## src/rtl/sram_arbiter.sv

```systemverilog
// Round-robin arbiter sharing one single-port SRAM among NUM_REQ requesters.
// Supports locked bursts and routes one-cycle-latency read data back to the issuer.
module sram_arbiter #(
    parameter int NUM_REQ    = 4,
    parameter int DATA_WIDTH = 128,
    parameter int DEPTH      = 2048,
    parameter int ADDR_WIDTH = $clog2(DEPTH)
) (
    input  logic                             clk,
    input  logic                             rst,
    input  logic [NUM_REQ-1:0]               req_valid,
    output logic [NUM_REQ-1:0]               req_ready,
    input  logic [NUM_REQ-1:0]               req_we,
    input  logic [NUM_REQ-1:0]               req_last,
    input  logic [NUM_REQ*ADDR_WIDTH-1:0]    req_addr,
    input  logic [NUM_REQ*DATA_WIDTH-1:0]    req_wdata,
    output logic [NUM_REQ-1:0]               rsp_valid,
    output logic [DATA_WIDTH-1:0]            rsp_rdata,
    output logic                             sram_en,
    output logic                             sram_we,
    output logic [ADDR_WIDTH-1:0]            sram_addr,
    output logic [DATA_WIDTH-1:0]            sram_wdata,
    input  logic [DATA_WIDTH-1:0]            sram_rdata,
    output logic                             busy
);

    localparam int PTR_W = (NUM_REQ > 1) ? $clog2(NUM_REQ) : 1;

    typedef enum logic {
        ST_IDLE   = 1'b0,
        ST_LOCKED = 1'b1
    } state_t;

    state_t               state_r, state_nxt_s;
    logic [PTR_W-1:0]     rr_ptr_r, rr_ptr_nxt_s;
    logic [PTR_W-1:0]     lock_id_r, lock_id_nxt_s;
    logic [NUM_REQ-1:0]   rsp_pend_r, rsp_pend_nxt_s;
    logic                 grant_vld_s;
    logic [PTR_W-1:0]     grant_id_s;
    logic [PTR_W-1:0]     scan_idx_s;

    // Grant selection: locked owner only, else first valid scanning from rr_ptr.
    always_comb begin
        grant_vld_s = 1'b0;
        grant_id_s  = '0;
        scan_idx_s  = '0;
        if (state_r == ST_LOCKED) begin
            if (req_valid[lock_id_r]) begin
                grant_vld_s = 1'b1;
                grant_id_s  = lock_id_r;
            end else begin
                grant_vld_s = 1'b0;
            end
        end else begin
            // Scan from the far end so the closest-to-pointer valid wins last.
            for (int k = NUM_REQ - 1; k >= 0; k--) begin
                scan_idx_s = PTR_W'((int'(rr_ptr_r) + k) % NUM_REQ);
                if (req_valid[scan_idx_s]) begin
                    grant_vld_s = 1'b1;
                    grant_id_s  = scan_idx_s;
                end else begin
                    grant_vld_s = grant_vld_s;
                end
            end
        end
        if (rst) begin
            grant_vld_s = 1'b0;
        end else begin
            grant_vld_s = grant_vld_s;
        end
    end

    // SRAM control and ready strobe, steered from the granted slot.
    always_comb begin
        req_ready  = '0;
        sram_en    = 1'b0;
        sram_we    = 1'b0;
        sram_addr  = '0;
        sram_wdata = '0;
        if (grant_vld_s) begin
            req_ready  = {{(NUM_REQ-1){1'b0}}, 1'b1} << grant_id_s;
            sram_en    = 1'b1;
            sram_we    = req_we[grant_id_s];
            sram_addr  = req_addr[grant_id_s*ADDR_WIDTH +: ADDR_WIDTH];
            sram_wdata = req_wdata[grant_id_s*DATA_WIDTH +: DATA_WIDTH];
        end else begin
            sram_en = 1'b0;
        end
    end

    // Next-state: lock on non-final beats, release and advance pointer on final beats.
    always_comb begin
        state_nxt_s    = state_r;
        rr_ptr_nxt_s   = rr_ptr_r;
        lock_id_nxt_s  = lock_id_r;
        rsp_pend_nxt_s = '0;
        if (grant_vld_s) begin
            if (req_last[grant_id_s]) begin
                state_nxt_s  = ST_IDLE;
                rr_ptr_nxt_s = PTR_W'((int'(grant_id_s) + 1) % NUM_REQ);
            end else begin
                state_nxt_s   = ST_LOCKED;
                lock_id_nxt_s = grant_id_s;
            end
            if (!req_we[grant_id_s]) begin
                rsp_pend_nxt_s = {{(NUM_REQ-1){1'b0}}, 1'b1} << grant_id_s;
            end else begin
                rsp_pend_nxt_s = '0;
            end
        end else begin
            state_nxt_s = state_r;
        end
    end

    // State registers with synchronous reset.
    always_ff @(posedge clk) begin
        if (rst) begin
            state_r    <= ST_IDLE;
            rr_ptr_r   <= '0;
            lock_id_r  <= '0;
            rsp_pend_r <= '0;
        end else begin
            state_r    <= state_nxt_s;
            rr_ptr_r   <= rr_ptr_nxt_s;
            lock_id_r  <= lock_id_nxt_s;
            rsp_pend_r <= rsp_pend_nxt_s;
        end
    end

    assign rsp_valid = rsp_pend_r;
    assign rsp_rdata = sram_rdata;
    assign busy      = (state_r == ST_LOCKED);

endmodule

```

## config.mk

```make
export PLATFORM = ihp-sg13g2
export DESIGN_NAME = sram_arbiter
export DESIGN_NICKNAME = d
export VERILOG_FILES = /design/src/rtl/sram_arbiter.sv
export SDC_FILE = /design/constraint.sdc
export NUM_CORES = 1
export LEC_CHECK = 0
export ABC_AREA = 1
export BUFFER_PORTS_ARGS = -buffer_cell sg13g2_buf_1
export CAP_MARGIN = 15
export CORE_AREA = 22 22 316 319
export DETAILED_ROUTE_END_ITERATION = 10
export DIE_AREA = 0 0 338 341
export GPL_ROUTABILITY_DRIVEN = 0
export MAX_ROUTING_LAYER = Metal4
export PLACE_DENSITY = 0.36
export SYNTH_ARGS = -nofsm -noshare
export SYNTH_HDL_FRONTEND = slang
export SYNTH_SLANG_ARGS = --single-unit
```

## constraint.sdc

```tcl
create_clock -name clk -period 1.81 [get_ports clk]
set_input_delay 0.0905 -clock clk [delete_from_list [all_inputs] [get_ports clk]]
set_output_delay 0.0905 -clock clk [all_outputs]
set_load 0.01 [all_outputs]
```

==> metrics.log, run 1 <==
INFO  metric non_filler_cells_in_the_finished_layout = between 1000 and 1500
INFO  metric yosys_warning_total = 1
INFO  metric tap-cell-count = 0
INFO  metric core = ~87000 um2
INFO  metric worst_pin_slew = approximately 0.25 ns
INFO  metric fp.dieW = roughly 340 um
INFO  metric min-delay-start = sram_rdata[0]
INFO  metric totalNegativeSetupSlack = -0.3156 ns
INFO  metric htree_levels = 1
INFO  metric groute.usage.overall = 9.464%
INFO  metric grt_pass1_wl = roughly 84000 um
INFO  metric r2r_start = rr_ptr_r[0]
INFO  metric start_util = approximately a tenth
INFO  metric power_density = 935.1 nW/um2
INFO  metric cts.clk_slew.worst_paths = 0.02 ns
INFO  metric cp.buffers_inverters = 7
INFO  metric clockBufferDepth = 2
INFO  metric p_leak = 4529 nW
INFO  metric final_period_demand_of_the_worst_path = 1.853 ns
INFO  metric clock_skew = 0.0009248 ns
INFO  metric drv_fanout = 0
INFO  metric cp-startpoint = rr_ptr_r[0]
INFO  metric data_required_time_of_the_worst_path = ~1.7 ns
INFO  metric buffers_added_on_ports = approximately 720
INFO  metric filler_cell_count = about 6400
INFO  metric route.top_layer_used = Metal4
INFO  metric insertedDiodeCount = 0
INFO  metric cpPeakStageDelay = ~0.22 ns
INFO  metric power_frac_comb = 95.1%
INFO  metric critical_setup_path_kind = reg2out
INFO  metric min_path_type = in2out
INFO  metric endpoint_kind = primary output
INFO  metric route.vias.total = slightly below 9000
INFO  metric maxCapViolations = 0
INFO  metric layout-drive-gt1-share = about a quarter
INFO  metric timing_hold_violations_final = 0
INFO  metric postRouteAntennaNets = 0
INFO  metric route.detailed.wl_per_inst = about 44 um
INFO  metric finish.utilization = a little under a fifth
INFO  metric detail_route.iter0.violations = roughly 600
INFO  metric violations = setup timing
INFO  metric synth.top_cells.by_count = a22oi_1 (280), a21oi_1 (144), buf_1 (143)
INFO  metric ir_worst_vdd = between 15 and 20 mV
INFO  metric top_level_ports = 976
INFO  metric die_outline_area = between 100000 and 150000 um2
INFO  metric cpMostUsedCell = nand2_2
INFO  metric ys_area = 8328 um2
INFO  metric tritoncts = done
INFO  metric synth_area_leaders = a22oi_1 (36%), a21oi_1 (16%), buf_1 (12%)
INFO  metric avgSynthCellArea = between 10 and 15 um2
INFO  metric placed_cells_incl_taps = roughly 1400
INFO  metric final-max-slew-violation-count = 0
INFO  metric timing.final.setup_violations = 21
INFO  metric chain_of_cells_forming_the_critical_path = buf_1, xor2_1, nand2_2, nand2_2, nand2_2, a21oi_2, nand2_2, nand2_2, inv_4, nor2_2, buf_8, buf_1, buf_8, buf_4, a22oi_1, a21oi_1, buf_2
INFO  metric metal2_length = 28710 um
INFO  metric cts_inserted_buffers = 3
INFO  metric power_frac_seq = 2.8%
INFO  metric synth_ff_type = dfrbpq_1
INFO  metric sw_frac_of_total = a little over two fifths
INFO  metric crit_path_start_kind = register
INFO  metric achievable_freq = between 500 and 600 MHz
INFO  metric period_share = 102.4%
INFO  metric vias_in_the_first_global_route = ~9100
INFO  metric clkPwrFrac = 2.1%
INFO  metric crit_path_top_delay_cell = dfrbpq_2
INFO  metric grt_overflow = 0
INFO  metric hold_slack = roughly 0.18 ns
INFO  metric worst-path-max-fanout = 6
INFO  metric routed-wl-metal3 = 34260 um
INFO  metric max-slew-margin-rel = about nine tenths
INFO  metric finish.net_count = 2180
INFO  metric synthesis.area = roughly 8300 um2
INFO  metric finalWirelength = between 60000 and 70000 um
INFO  metric netlist.area_leader.share = about 36%
INFO  metric rows = 78
INFO  metric proportion_of_synthesized_chip_area_in_sequential_cells = between 5 and 6%
INFO  metric via_per_inst = about 6
INFO  metric cts_hold_repair_buffers = 0
INFO  metric grt_start_max_net_pins = 9
INFO  metric yosysUniqueCellTypes = 30
INFO  metric dp.final_hpwl = roughly 59000 um
INFO  metric timing.hold.worst_path_depth = 0
INFO  metric yosys_register_bits = 9
INFO  metric reg2regPathDepth = 18
INFO  metric net-switching-power = between 6 and 7 mW
INFO  metric drc = 0
INFO  metric initial_antenna_violation_count = 0
INFO  metric grt_setup_unrepaired = true
INFO  metric cpLargestDelayFamily = buffers and inverters
INFO  metric worst_ep_arrival = around 1.8 ns
INFO  metric vertical_die_dimension = 341 um
INFO  metric cts.sink_count = 9
INFO  metric timing.final.ws_setup = -0.04256 ns
INFO  metric p_int = roughly 8.7 mW
INFO  metric synthToLayoutAreaGrowth = 92.52%
INFO  metric status = finished with violations
INFO  metric most_used_standard_cell_by_instance_count_after_synthesis = a22oi_1
INFO  metric synth_top_cell_by_area = a22oi_1
INFO  metric metal4_length = 2841 um
INFO  metric dr.pass1.iters = 5
INFO  metric clkLatencyLatePin = 0.12 ns
INFO  metric worstSetupPathDepth = 17
INFO  metric netlist_instances = around 750
INFO  metric cts_root_buffer = buf_16
timing repair:
item | in CTS | in global routing
pin swaps | 22 | 113
setup buffers | 4 | 44
endpoints found under the hold margin | 0 | 0
setup endpoints to repair | 135 | 146
gates resized for setup | 151 | 257
state kept, by name, summed over array words and instances, names as in the netlist:
signal	flops
rr_ptr_r	2
rsp_valid	4
busy	1
lock_id_r	2
cell usage in the layout, fill, tap and decap left out, types with 3 or more instances in the layout:
| cell | synthesis | routed |
|---|---|---|
| a21oi_1 | 144 | 128 |
| inv_4 | 2 | 3 |
| o21ai_1 | 4 | 4 |
| buf_1 | 143 | 649 |
| buf_2 | 18 | 161 |
| nor2_1 | 19 | 14 |
| nor2_2 | 7 | 12 |
| nand2_1 | 22 | 16 |
| tiehi | 1 | 9 |
| nand2_2 | 15 | 21 |
| buf_8 | 35 | 63 |
| a22oi_1 | 280 | 280 |
| dfrbpq_1 | 9 | 8 |
| buf_16 | 13 | 51 |
| nor3_2 | 4 | 4 |
| a21oi_2 | 1 | 17 |
| inv_1 | 11 | 12 |
| buf_4 | 1 | 12 |
cells by family after synthesis:
kind of cell	Yosys count	share of synthesized area, %
flip-flops	9	5.294
other	1	0.08714
AND/OR/NAND/NOR	79	8.671
AO/OA/AOI/OAI	429	52.77
XOR/XNOR	2	0.3486
buffers and inverters	226	32.83
cell type report:
| type | count | area, um2 | share of cell area [%] |
|---|---|---|---|
| inverters | 16 | 107.1 | 0.6668 |
| multi-input cells | 510 | 5289 | 32.95 |
| clock buffers | 3 | 136.1 | 0.8476 |
| flip-flops and latches | 9 | 442.7 | 2.758 |
| clock inverters | 1 | 5.443 | 0.03391 |
| repair buffers | 933 | 10010 | 62.34 |
| tie cells | 9 | 65.32 | 0.4069 |
per-stage QoR:
step	setup slack, ns	cell area (um2)	power [mW]
finish	-0.04256	16050	15.01
global route	-0.1979	16050	15.91
CTS	-0.05886	13600	10.65
detailed placement	-0.06152	12800	9.211
floorplan	0.4012	8397	6.857
global placement	-0.1563	12800	9.301
routing by layer:
layer,global-route usage [%],up-vias
Metal4,0.3780,0
Metal2,14.38,4309
Metal1,-,4219
Metal5,-,-
Metal3,12.82,333
final timing paths:
path / slack [ns] / endpoint
min reg2reg: 0.32 / lock_id_r[1]
max: -0.04 / sram_addr[10]
min: 0.18 / rsp_rdata[0]
max reg2reg: 0.05 / rsp_valid[1]
worst reg2reg max path, stage delays in order (launching register included):
cell and delay, ns:
dfrbpq_2 0.22, buf_1 0.09, xor2_1 0.11, nand2_2 0.07, nand2_2 0.03, nand2_2 0.06
nand2_2 0.04, nand2_2 0.04, nand2_2 0.04, nand2_2 0.11, inv_4 0.04, nor2_2 0.05
buf_8 0.12, a22oi_1 0.15, buf_8 0.12, and2_2 0.11, buf_1 0.08, nand2_2 0.09
nor2_2 0.06
power by group through the flow:
stage / Sequential [mW] / Combinational (mW) / Clock, mW
floorplan: 0.410 / 6.45 / 0
global route: 0.425 / 15.2 / 0.326
finish: 0.415 / 14.3 / 0.316
CTS: 0.413 / 9.92 / 0.318
global placement: 0.412 / 8.89 / 0
detailed placement: 0.413 / 8.80 / 0
Power figures use the tool's default switching activity.
==> inputs of run 2 (changes only) <==
- SKIP_LAST_GASP: default -> 1
==> run 2 against run 1 <==
The run still ends with setup timing unresolved. Design area increased by 2.0%. Critical path depth unchanged. Setup slack improved by 0.028 ns. Wire length increased by 0.22%. Maximum frequency increased by 1.5%. Global-route usage about the same. Critical path type unchanged. Critical endpoint is now sram_wdata[9]. Largest cell class unchanged. Largest power group unchanged. Highest routed layer unchanged.
==> metrics.log, run 2 (synthesis results as in run 1) <==
INFO  metric mostFrequentLayoutCells = buf_1 (654), a22oi_1 (280), buf_2 (150)
INFO  metric preCtsSetupSlack = -0.06152 ns (unchanged)
INFO  metric crit_path_start_kind = register
INFO  metric power_density = 959.0 nW/um2 (+2.5%)
INFO  metric r2r_slack = 0.04 ns (about the same)
INFO  metric min_path_type = in2out
INFO  metric totalNegativeSetupSlack = -0.1493 ns (+0.1663 ns)
INFO  metric clkLatencyLatePin = 0.12 ns (about the same)
INFO  metric clockBufferDepth = 2 (unchanged)
INFO  metric period_share = 100.8% (-1.5 points)
INFO  metric hold_slack = 0.1810 ns (unchanged)
INFO  metric max-slew-margin-rel = 90.63% (+0.70 points)
INFO  metric maxCapViolations = 0 (unchanged)
INFO  metric timing.hold.worst_path_depth = 0 (unchanged)
INFO  metric route.detailed.wl_per_inst = 44.50 um (+0.15%)
INFO  metric grt_busiest_layer = Metal2
INFO  metric finish.net_count = 2181 (+0.046%)
INFO  metric cts_inserted_buffers = 3 (unchanged)
INFO  metric timing_hold_violations_final = 0 (unchanged)
INFO  metric route.vias.total = 8979 (+1.3%)
INFO  metric worst_pin_slew = 0.2350 ns (-0.01750 ns)
INFO  metric non_filler_cells_in_the_finished_layout = 1482 (+0.068%)
INFO  metric finish.utilization = 18.90% (+0.36 points)
INFO  metric postRouteAntennaNets = 0 (unchanged)
INFO  metric cts.clk_slew.worst_paths = 0.02 ns (about the same)
INFO  metric placed_cells_incl_taps = 1435 (unchanged)
INFO  metric synthToLayoutAreaGrowth = 96.28%
INFO  metric tap-cell-count = 0 (unchanged)
INFO  metric worst-path-max-fanout = 7 (+1)
INFO  metric data_required_time_of_the_worst_path = 1.72 ns (about the same)
INFO  metric use_metal3 = 12.82% (about the same)
INFO  metric drv_fanout = 0 (unchanged)
INFO  metric vertical_die_dimension = 341 um (unchanged)
INFO  metric endpoint_kind = primary output
INFO  metric worst_ep_arrival = 1.73 ns (-0.03 ns)
INFO  metric vias_in_the_first_global_route = 9096 (-0.011%)
INFO  metric grt.metal4_usage = 0.4074% (+0.029 points)
INFO  metric groute.usage.overall = 9.461% (about the same)
INFO  metric cts_hold_repair_buffers = 0 (unchanged)
INFO  metric tritoncts = done
INFO  metric dr.pass1.iters = 5 (unchanged)
INFO  metric detail_route.iter0.violations = 664 (+9.4%)
INFO  metric grt_util_metal2 = 14.34% (-0.037 points)
INFO  metric initial_antenna_violation_count = 0 (unchanged)
INFO  metric final-max-slew-violation-count = 0 (unchanged)
INFO  metric buffers_added_on_ports = 719 (unchanged)
INFO  metric die_outline_area = 115300 um2 (unchanged)
INFO  metric reg2regPathDepth = 18 (unchanged)
INFO  metric status = finished with violations
INFO  metric via_per_inst = 6.059 (+1.3%)
INFO  metric filler_cell_count = 6391 (-0.28%)
INFO  metric insertedDiodeCount = 0 (unchanged)
INFO  metric grt_overflow = 0 (unchanged)
INFO  metric min-delay-start = sram_rdata[0]
INFO  metric grt_start_max_net_pins = 9 (unchanged)
INFO  metric layout-drive-gt1-share = 23.68% (+0.052 points)
INFO  metric flip_flop_count_of_the_largest_register_all_copies_and_words_added = 4 (unchanged)
INFO  metric min_to = rsp_rdata[0]
INFO  metric core = 86610 um2 (unchanged)
INFO  metric r2r_start = rr_ptr_r[0]
INFO  metric timing.final.setup_violations = 19 (-9.5%)
INFO  metric top_level_ports = 976 (unchanged)
INFO  metric ir_worst_vdd = 11.50 mV (-23%)
INFO  metric grt_pass1_wl = 84010 um (about the same)
INFO  metric dp.final_hpwl = 59040 um (unchanged)
INFO  metric final_period_demand_of_the_worst_path = 1.825 ns (-0.02750 ns)
INFO  metric grt_setup_unrepaired = true
INFO  metric rows = 78 (unchanged)
INFO  metric drc = 0 (unchanged)
INFO  metric layout_commonest_cell = buf_1
INFO  metric clock_skew = 0.0008955 ns (-0.00002931 ns)
INFO  metric cts.sink_count = 9 (unchanged)
INFO  metric timing.final.ws_setup = -0.01506 ns (+0.02750 ns)
INFO  metric finalWirelength = 65950 um (+0.22%)
INFO  metric violations = setup timing
INFO  metric cts_root_buffer = buf_16
INFO  metric start_util = 9.628% (unchanged)
INFO  metric p_leak = 4517 nW (-0.24%)
INFO  metric achievable_freq = 547.9 MHz (+1.5%)
INFO  metric htree_levels = 1 (unchanged)
INFO  metric critical_setup_path_kind = reg2out
INFO  metric rr_endpoint = rsp_valid[1]
INFO  metric fp.dieW = 338 um (unchanged)
-- run 2: changes by cell type in the layout (fill, tap and decap cells not counted), sizes merged --
cell and change:
buf +1
-- run 2: worst max-delay path, stage by stage (launching register included) --
cell	delay [ns]
dfrbpq_2	0.22
buf_1	0.09
xor2_1	0.11
nand2_2	0.07
nand2_2	0.03
nand2_2	0.06
a21oi_2	0.07
nand2_2	0.07
nand2_2	0.08
inv_4	0.04
nor2_2	0.10
buf_8	0.13
buf_8	0.08
buf_16	0.07
buf_16	0.07
a22oi_1	0.08
a21oi_1	0.11
buf_2	0.11
-- run 2: report_power, final --
group | total, mW | switching (mW) | internal (mW)
clock network | 0.316 | 0.0689 | 0.242
logic | 15.0 | 6.27 | 8.69
registers | 0.416 | 0.0432 | 0.372
total | 15.7 | 6.38 | 9.31
-- run 2: layout make-up --
class / instances / area, um2 / area share (%)
Clock buffer: 3 / 136.1 / 0.8314
Tie cell: 9 / 65.32 / 0.3991
Multi-Input combinational cell: 510 / 5313 / 32.46
Clock inverter: 1 / 5.443 / 0.03326
Timing Repair Buffer: 934 / 10300 / 62.92
Inverter: 16 / 107.1 / 0.6540
Sequential cell: 9 / 442.7 / 2.705
-- run 2: worst max path at each step --
stage	start	endpoint	cells past startpoint	slack, ns
after floorplan	rr_ptr_r[0]	sram_wdata[100]	15	0.40
after global placement	rr_ptr_r[0]	sram_addr[0]	17	-0.16
after detailed placement	rr_ptr_r[0]	sram_wdata[32]	16	-0.06
after CTS	rr_ptr_r[0]	sram_wdata[74]	18	-0.06
after global routing	rr_ptr_r[0]	sram_wdata[68]	17	-0.20
final	rr_ptr_r[0]	sram_wdata[9]	17	-0.02
-- run 2: through the flow --
| stage | area, um2 | power [mW] |
|---|---|---|
| 6_report | 16370 | 15.70 |
| 5_1_grt | 16370 | 16.64 |
| 4_1_cts | 13570 | 10.58 |
| 3_5_place_dp | 12800 | 9.211 |
| 3_3_place_gp | 12800 | 9.301 |
| 2_1_floorplan | 8397 | 6.857 |
-- run 2: what timing repair did --
| action | CTS | global route |
|---|---|---|
| setup buffers | 4 | 44 |
| pin swaps | 22 | 124 |
| gates resized for setup | 145 | 276 |
| endpoints found under the setup margin | 135 | 147 |
-- run 2: routing by layer --
layer   routed length [um]  up-vias
Metal5                   0        -
Metal4                3260        0
Metal3               34430      350
Metal2               28270     4409
Metal1                   -     4220
==> inputs of run 3 (changes only) <==
- MAX_ROUTING_LAYER: Metal4 -> default
- SLEW_MARGIN: default -> 10
==> run 3 against run 2 <==
The flow still finishes with violations (setup timing). Global-route usage decreased by 2.6 points. Hold slack unchanged. Clock power about the same. Critical path depth unchanged. First-iteration DRC count increased by 1.1%. Combinational power about the same. Register-to-register slack about the same. Sequential power about the same. Largest cell class unchanged. Die area unchanged. Maximum frequency decreased by 0.40%. Wire length about the same.
==> metrics.log, run 3 (synthesis results as in run 1) <==
INFO  metric top_level_ports = 976 (unchanged)
INFO  metric grt_pass1_wl = 83960 um (about the same)
INFO  metric cts_root_buffer = buf_16
INFO  metric timing.final.ws_setup = -0.02237 ns (-0.007313 ns)
INFO  metric finish.net_count = 2181 (unchanged)
INFO  metric grt_start_max_net_pins = 9 (unchanged)
INFO  metric power_frac_seq = 2.7% (about the same)
INFO  metric core = 86610 um2 (unchanged)
INFO  metric clkPwrFrac = 2.0% (about the same)
INFO  metric endpoint_kind = primary output
INFO  metric clock_skew = 0.0009324 ns (+0.00003686 ns)
INFO  metric r2r_slack = 0.03 ns (about the same)
INFO  metric totalNegativeSetupSlack = -0.1695 ns (-0.02017 ns)
INFO  metric rows = 78 (unchanged)
INFO  metric buffers_added_on_ports = 719 (unchanged)
INFO  metric worst_ep_arrival = 1.74 ns (about the same)
INFO  metric reg2regPathDepth = 18 (unchanged)
INFO  metric cts_hold_repair_buffers = 0 (unchanged)
INFO  metric start_util = 9.628% (unchanged)
INFO  metric max-slew-margin-rel = 90.89% (+0.26 points)
INFO  metric min-delay-start = sram_rdata[0]
INFO  metric layout-drive-gt1-share = 23.89% (+0.20 points)
INFO  metric flip_flop_count_of_the_largest_register_all_copies_and_words_added = 4 (unchanged)
INFO  metric fp.dieW = 338 um (unchanged)
INFO  metric cpMostUsedCell = nand2_2
INFO  metric fin_area = 16200 um2 (-1.0%)
INFO  metric power_frac_comb = 95.3% (about the same)
INFO  metric status = finished with violations
INFO  metric timing.final.setup_violations = 19 (unchanged)
INFO  metric dp.final_hpwl = 59040 um (unchanged)
INFO  metric min_to = rsp_rdata[0]
INFO  metric final_period_demand_of_the_worst_path = 1.832 ns (+0.007313 ns)
INFO  metric crit_path_start_kind = register
INFO  metric initial_antenna_violation_count = 0 (unchanged)
INFO  metric tap-cell-count = 0 (unchanged)
INFO  metric worst-path-max-fanout = 8 (+1)
INFO  metric maxCapViolations = 0 (unchanged)
INFO  metric chain_of_cells_forming_the_critical_path = buf_1, xor2_1, nand2_2, nand2_2, nand2_2, nand2_2, nand2_2, nand2_2, nand2_2, nor2_2, buf_2, buf_8, buf_16, buf_2, a22oi_1, a21oi_1, buf_2
INFO  metric p_leak = 4521 nW (about the same)
INFO  metric timing_hold_violations_final = 0 (unchanged)
INFO  metric synthToLayoutAreaGrowth = 94.28%
INFO  metric p_int = 9.050 mW (-2.8%)
INFO  metric vertical_die_dimension = 341 um (unchanged)
INFO  metric grt_setup_unrepaired = true
INFO  metric tritoncts = done
INFO  metric worst_pin_slew = 0.2284 ns (-0.006557 ns)
INFO  metric crit_path_top_delay_cell = dfrbpq_2
INFO  metric critical_setup_path_kind = reg2out
INFO  metric detailed_place.area = 12800 um2 (unchanged)
INFO  metric finish.utilization = 18.71% (-0.19 points)
INFO  metric cp.buffers_inverters = 6 (-1)
INFO  metric dr.pass1.iters = 5 (unchanged)
INFO  metric layout_commonest_cell = buf_1
INFO  metric vias_in_the_first_global_route = 9047 (-0.54%)
INFO  metric cpPeakStageDelay = 0.22 ns (about the same)
INFO  metric drv_fanout = 0 (unchanged)
INFO  metric placed_cells_incl_taps = 1435 (unchanged)
INFO  metric clkLatencyLatePin = 0.12 ns (about the same)
INFO  metric cts.sink_count = 9 (unchanged)
INFO  metric die_outline_area = 115300 um2 (unchanged)
INFO  metric route.detailed.wl_per_inst = 44.49 um (about the same)
INFO  metric sw_frac_of_total = 41.17% (+0.51 points)
INFO  metric period_share = 101.2% (+0.40 points)
INFO  metric route.vias.total = 9019 (+0.45%)
INFO  metric groute.usage.overall = 6.862% (-2.6 points)
INFO  metric hold_slack = 0.1810 ns (unchanged)
INFO  metric mostFrequentLayoutCells = buf_1 (649), a22oi_1 (280), buf_2 (157)
INFO  metric clockBufferDepth = 2 (unchanged)
INFO  metric violations = setup timing
INFO  metric timing.hold.worst_path_depth = 0 (unchanged)
INFO  metric finalWirelength = 65930 um (about the same)
INFO  metric drc = 0 (unchanged)
INFO  metric via_per_inst = 6.086 (+0.45%)
INFO  metric postRouteAntennaNets = 0 (unchanged)
INFO  metric r2r_start = rr_ptr_r[0]
INFO  metric cts.clk_slew.worst_paths = 0.02 ns (about the same)
INFO  metric non_filler_cells_in_the_finished_layout = 1482 (unchanged)
INFO  metric cts_inserted_buffers = 3 (unchanged)
INFO  metric ir_worst_vdd = 10.90 mV (-5.2%)
INFO  metric grt_overflow = 0 (unchanged)
INFO  metric achievable_freq = 545.7 MHz (-0.40%)
INFO  metric min_path_type = in2out
INFO  metric htree_levels = 1 (unchanged)
INFO  metric final-max-slew-violation-count = 0 (unchanged)
INFO  metric detail_route.iter0.violations = 671 (+1.1%)
INFO  metric cpLargestDelayFamily = buffers and inverters
INFO  metric power_density = 950.0 nW/um2 (-0.93%)
INFO  metric data_required_time_of_the_worst_path = 1.72 ns (about the same)
INFO  metric net-switching-power = 6.337 mW (-0.72%)
INFO  metric insertedDiodeCount = 0 (unchanged)
INFO  metric rr_endpoint = rsp_valid[2]
-- run 3: changes by cell type in the layout (fill, tap and decap cells not counted) --
cell     previous run  this run
buf_4               8        11
a21oi_1           125       127
buf_16             58        53
buf_2             150       157
buf_1             654       649
a21oi_2            20        18
-- run 3: worst max-delay path by stage --
stage | start | endpoint | slack [ns] | cells past startpoint
6_report | rr_ptr_r[0] | sram_wdata[54] | -0.02 | 17
5_1_grt | rr_ptr_r[0] | sram_wdata[27] | -0.19 | 15
4_1_cts | rr_ptr_r[0] | sram_wdata[74] | -0.06 | 18
3_5_place_dp | rr_ptr_r[0] | sram_wdata[32] | -0.06 | 16
3_3_place_gp | rr_ptr_r[0] | sram_addr[0] | -0.16 | 17
2_1_floorplan | rr_ptr_r[0] | sram_wdata[100] | 0.40 | 15
-- run 3: area by class of cell --
type / count / area [um2]
clock buffers: 3 / 136.1
clock inverters: 1 / 5.443
fillers: 6415 / 70410
inverters: 16 / 107.1
multi-input cells: 510 / 5302
flip-flops and latches: 9 / 442.7
tie cells: 9 / 65.32
repair buffers: 934 / 10140
-- run 3: layer usage --
| metal | vias to the layer above | wire length, um | track usage [%] |
|---|---|---|---|
| Metal1 | 4218 | - | - |
| Metal2 | 4382 | 28010 | 14.37 |
| Metal3 | 404 | 34310 | 12.79 |
| Metal4 | 15 | 3519 | 0.3890 |
| Metal5 | - | 86 | 0.01793 |
-- run 3: per-stage QoR --
| step | total power [mW] | worst slack [ns] |
|---|---|---|
| 4_1_cts | 10.58 | -0.05886 |
| 6_report | 15.39 | -0.02237 |
| 5_1_grt | 16.33 | -0.1932 |
| 3_5_place_dp | 9.211 | -0.06152 |
| 2_1_floorplan | 6.857 | 0.4012 |
| 3_3_place_gp | 9.301 | -0.1563 |
-- run 3: power by group through the flow --
stage          Clock, mW  Sequential (mW)  Combinational, mW
2_1_floorplan          0            0.410               6.45
3_3_place_gp           0            0.412               8.89
3_5_place_dp           0            0.413               8.80
4_1_cts            0.318            0.413               9.85
5_1_grt            0.326            0.425               15.6
6_report           0.315            0.416               14.7
-- run 3: timing repair --
| item | 4_1_cts | 5_1_grt |
|---|---|---|
| pin swaps | 22 | 130 |
| endpoints found under the setup margin | 135 | 147 |
| hold endpoints to repair | 0 | 0 |
| resized for setup | 145 | 266 |
| setup buffers | 4 | 43 |
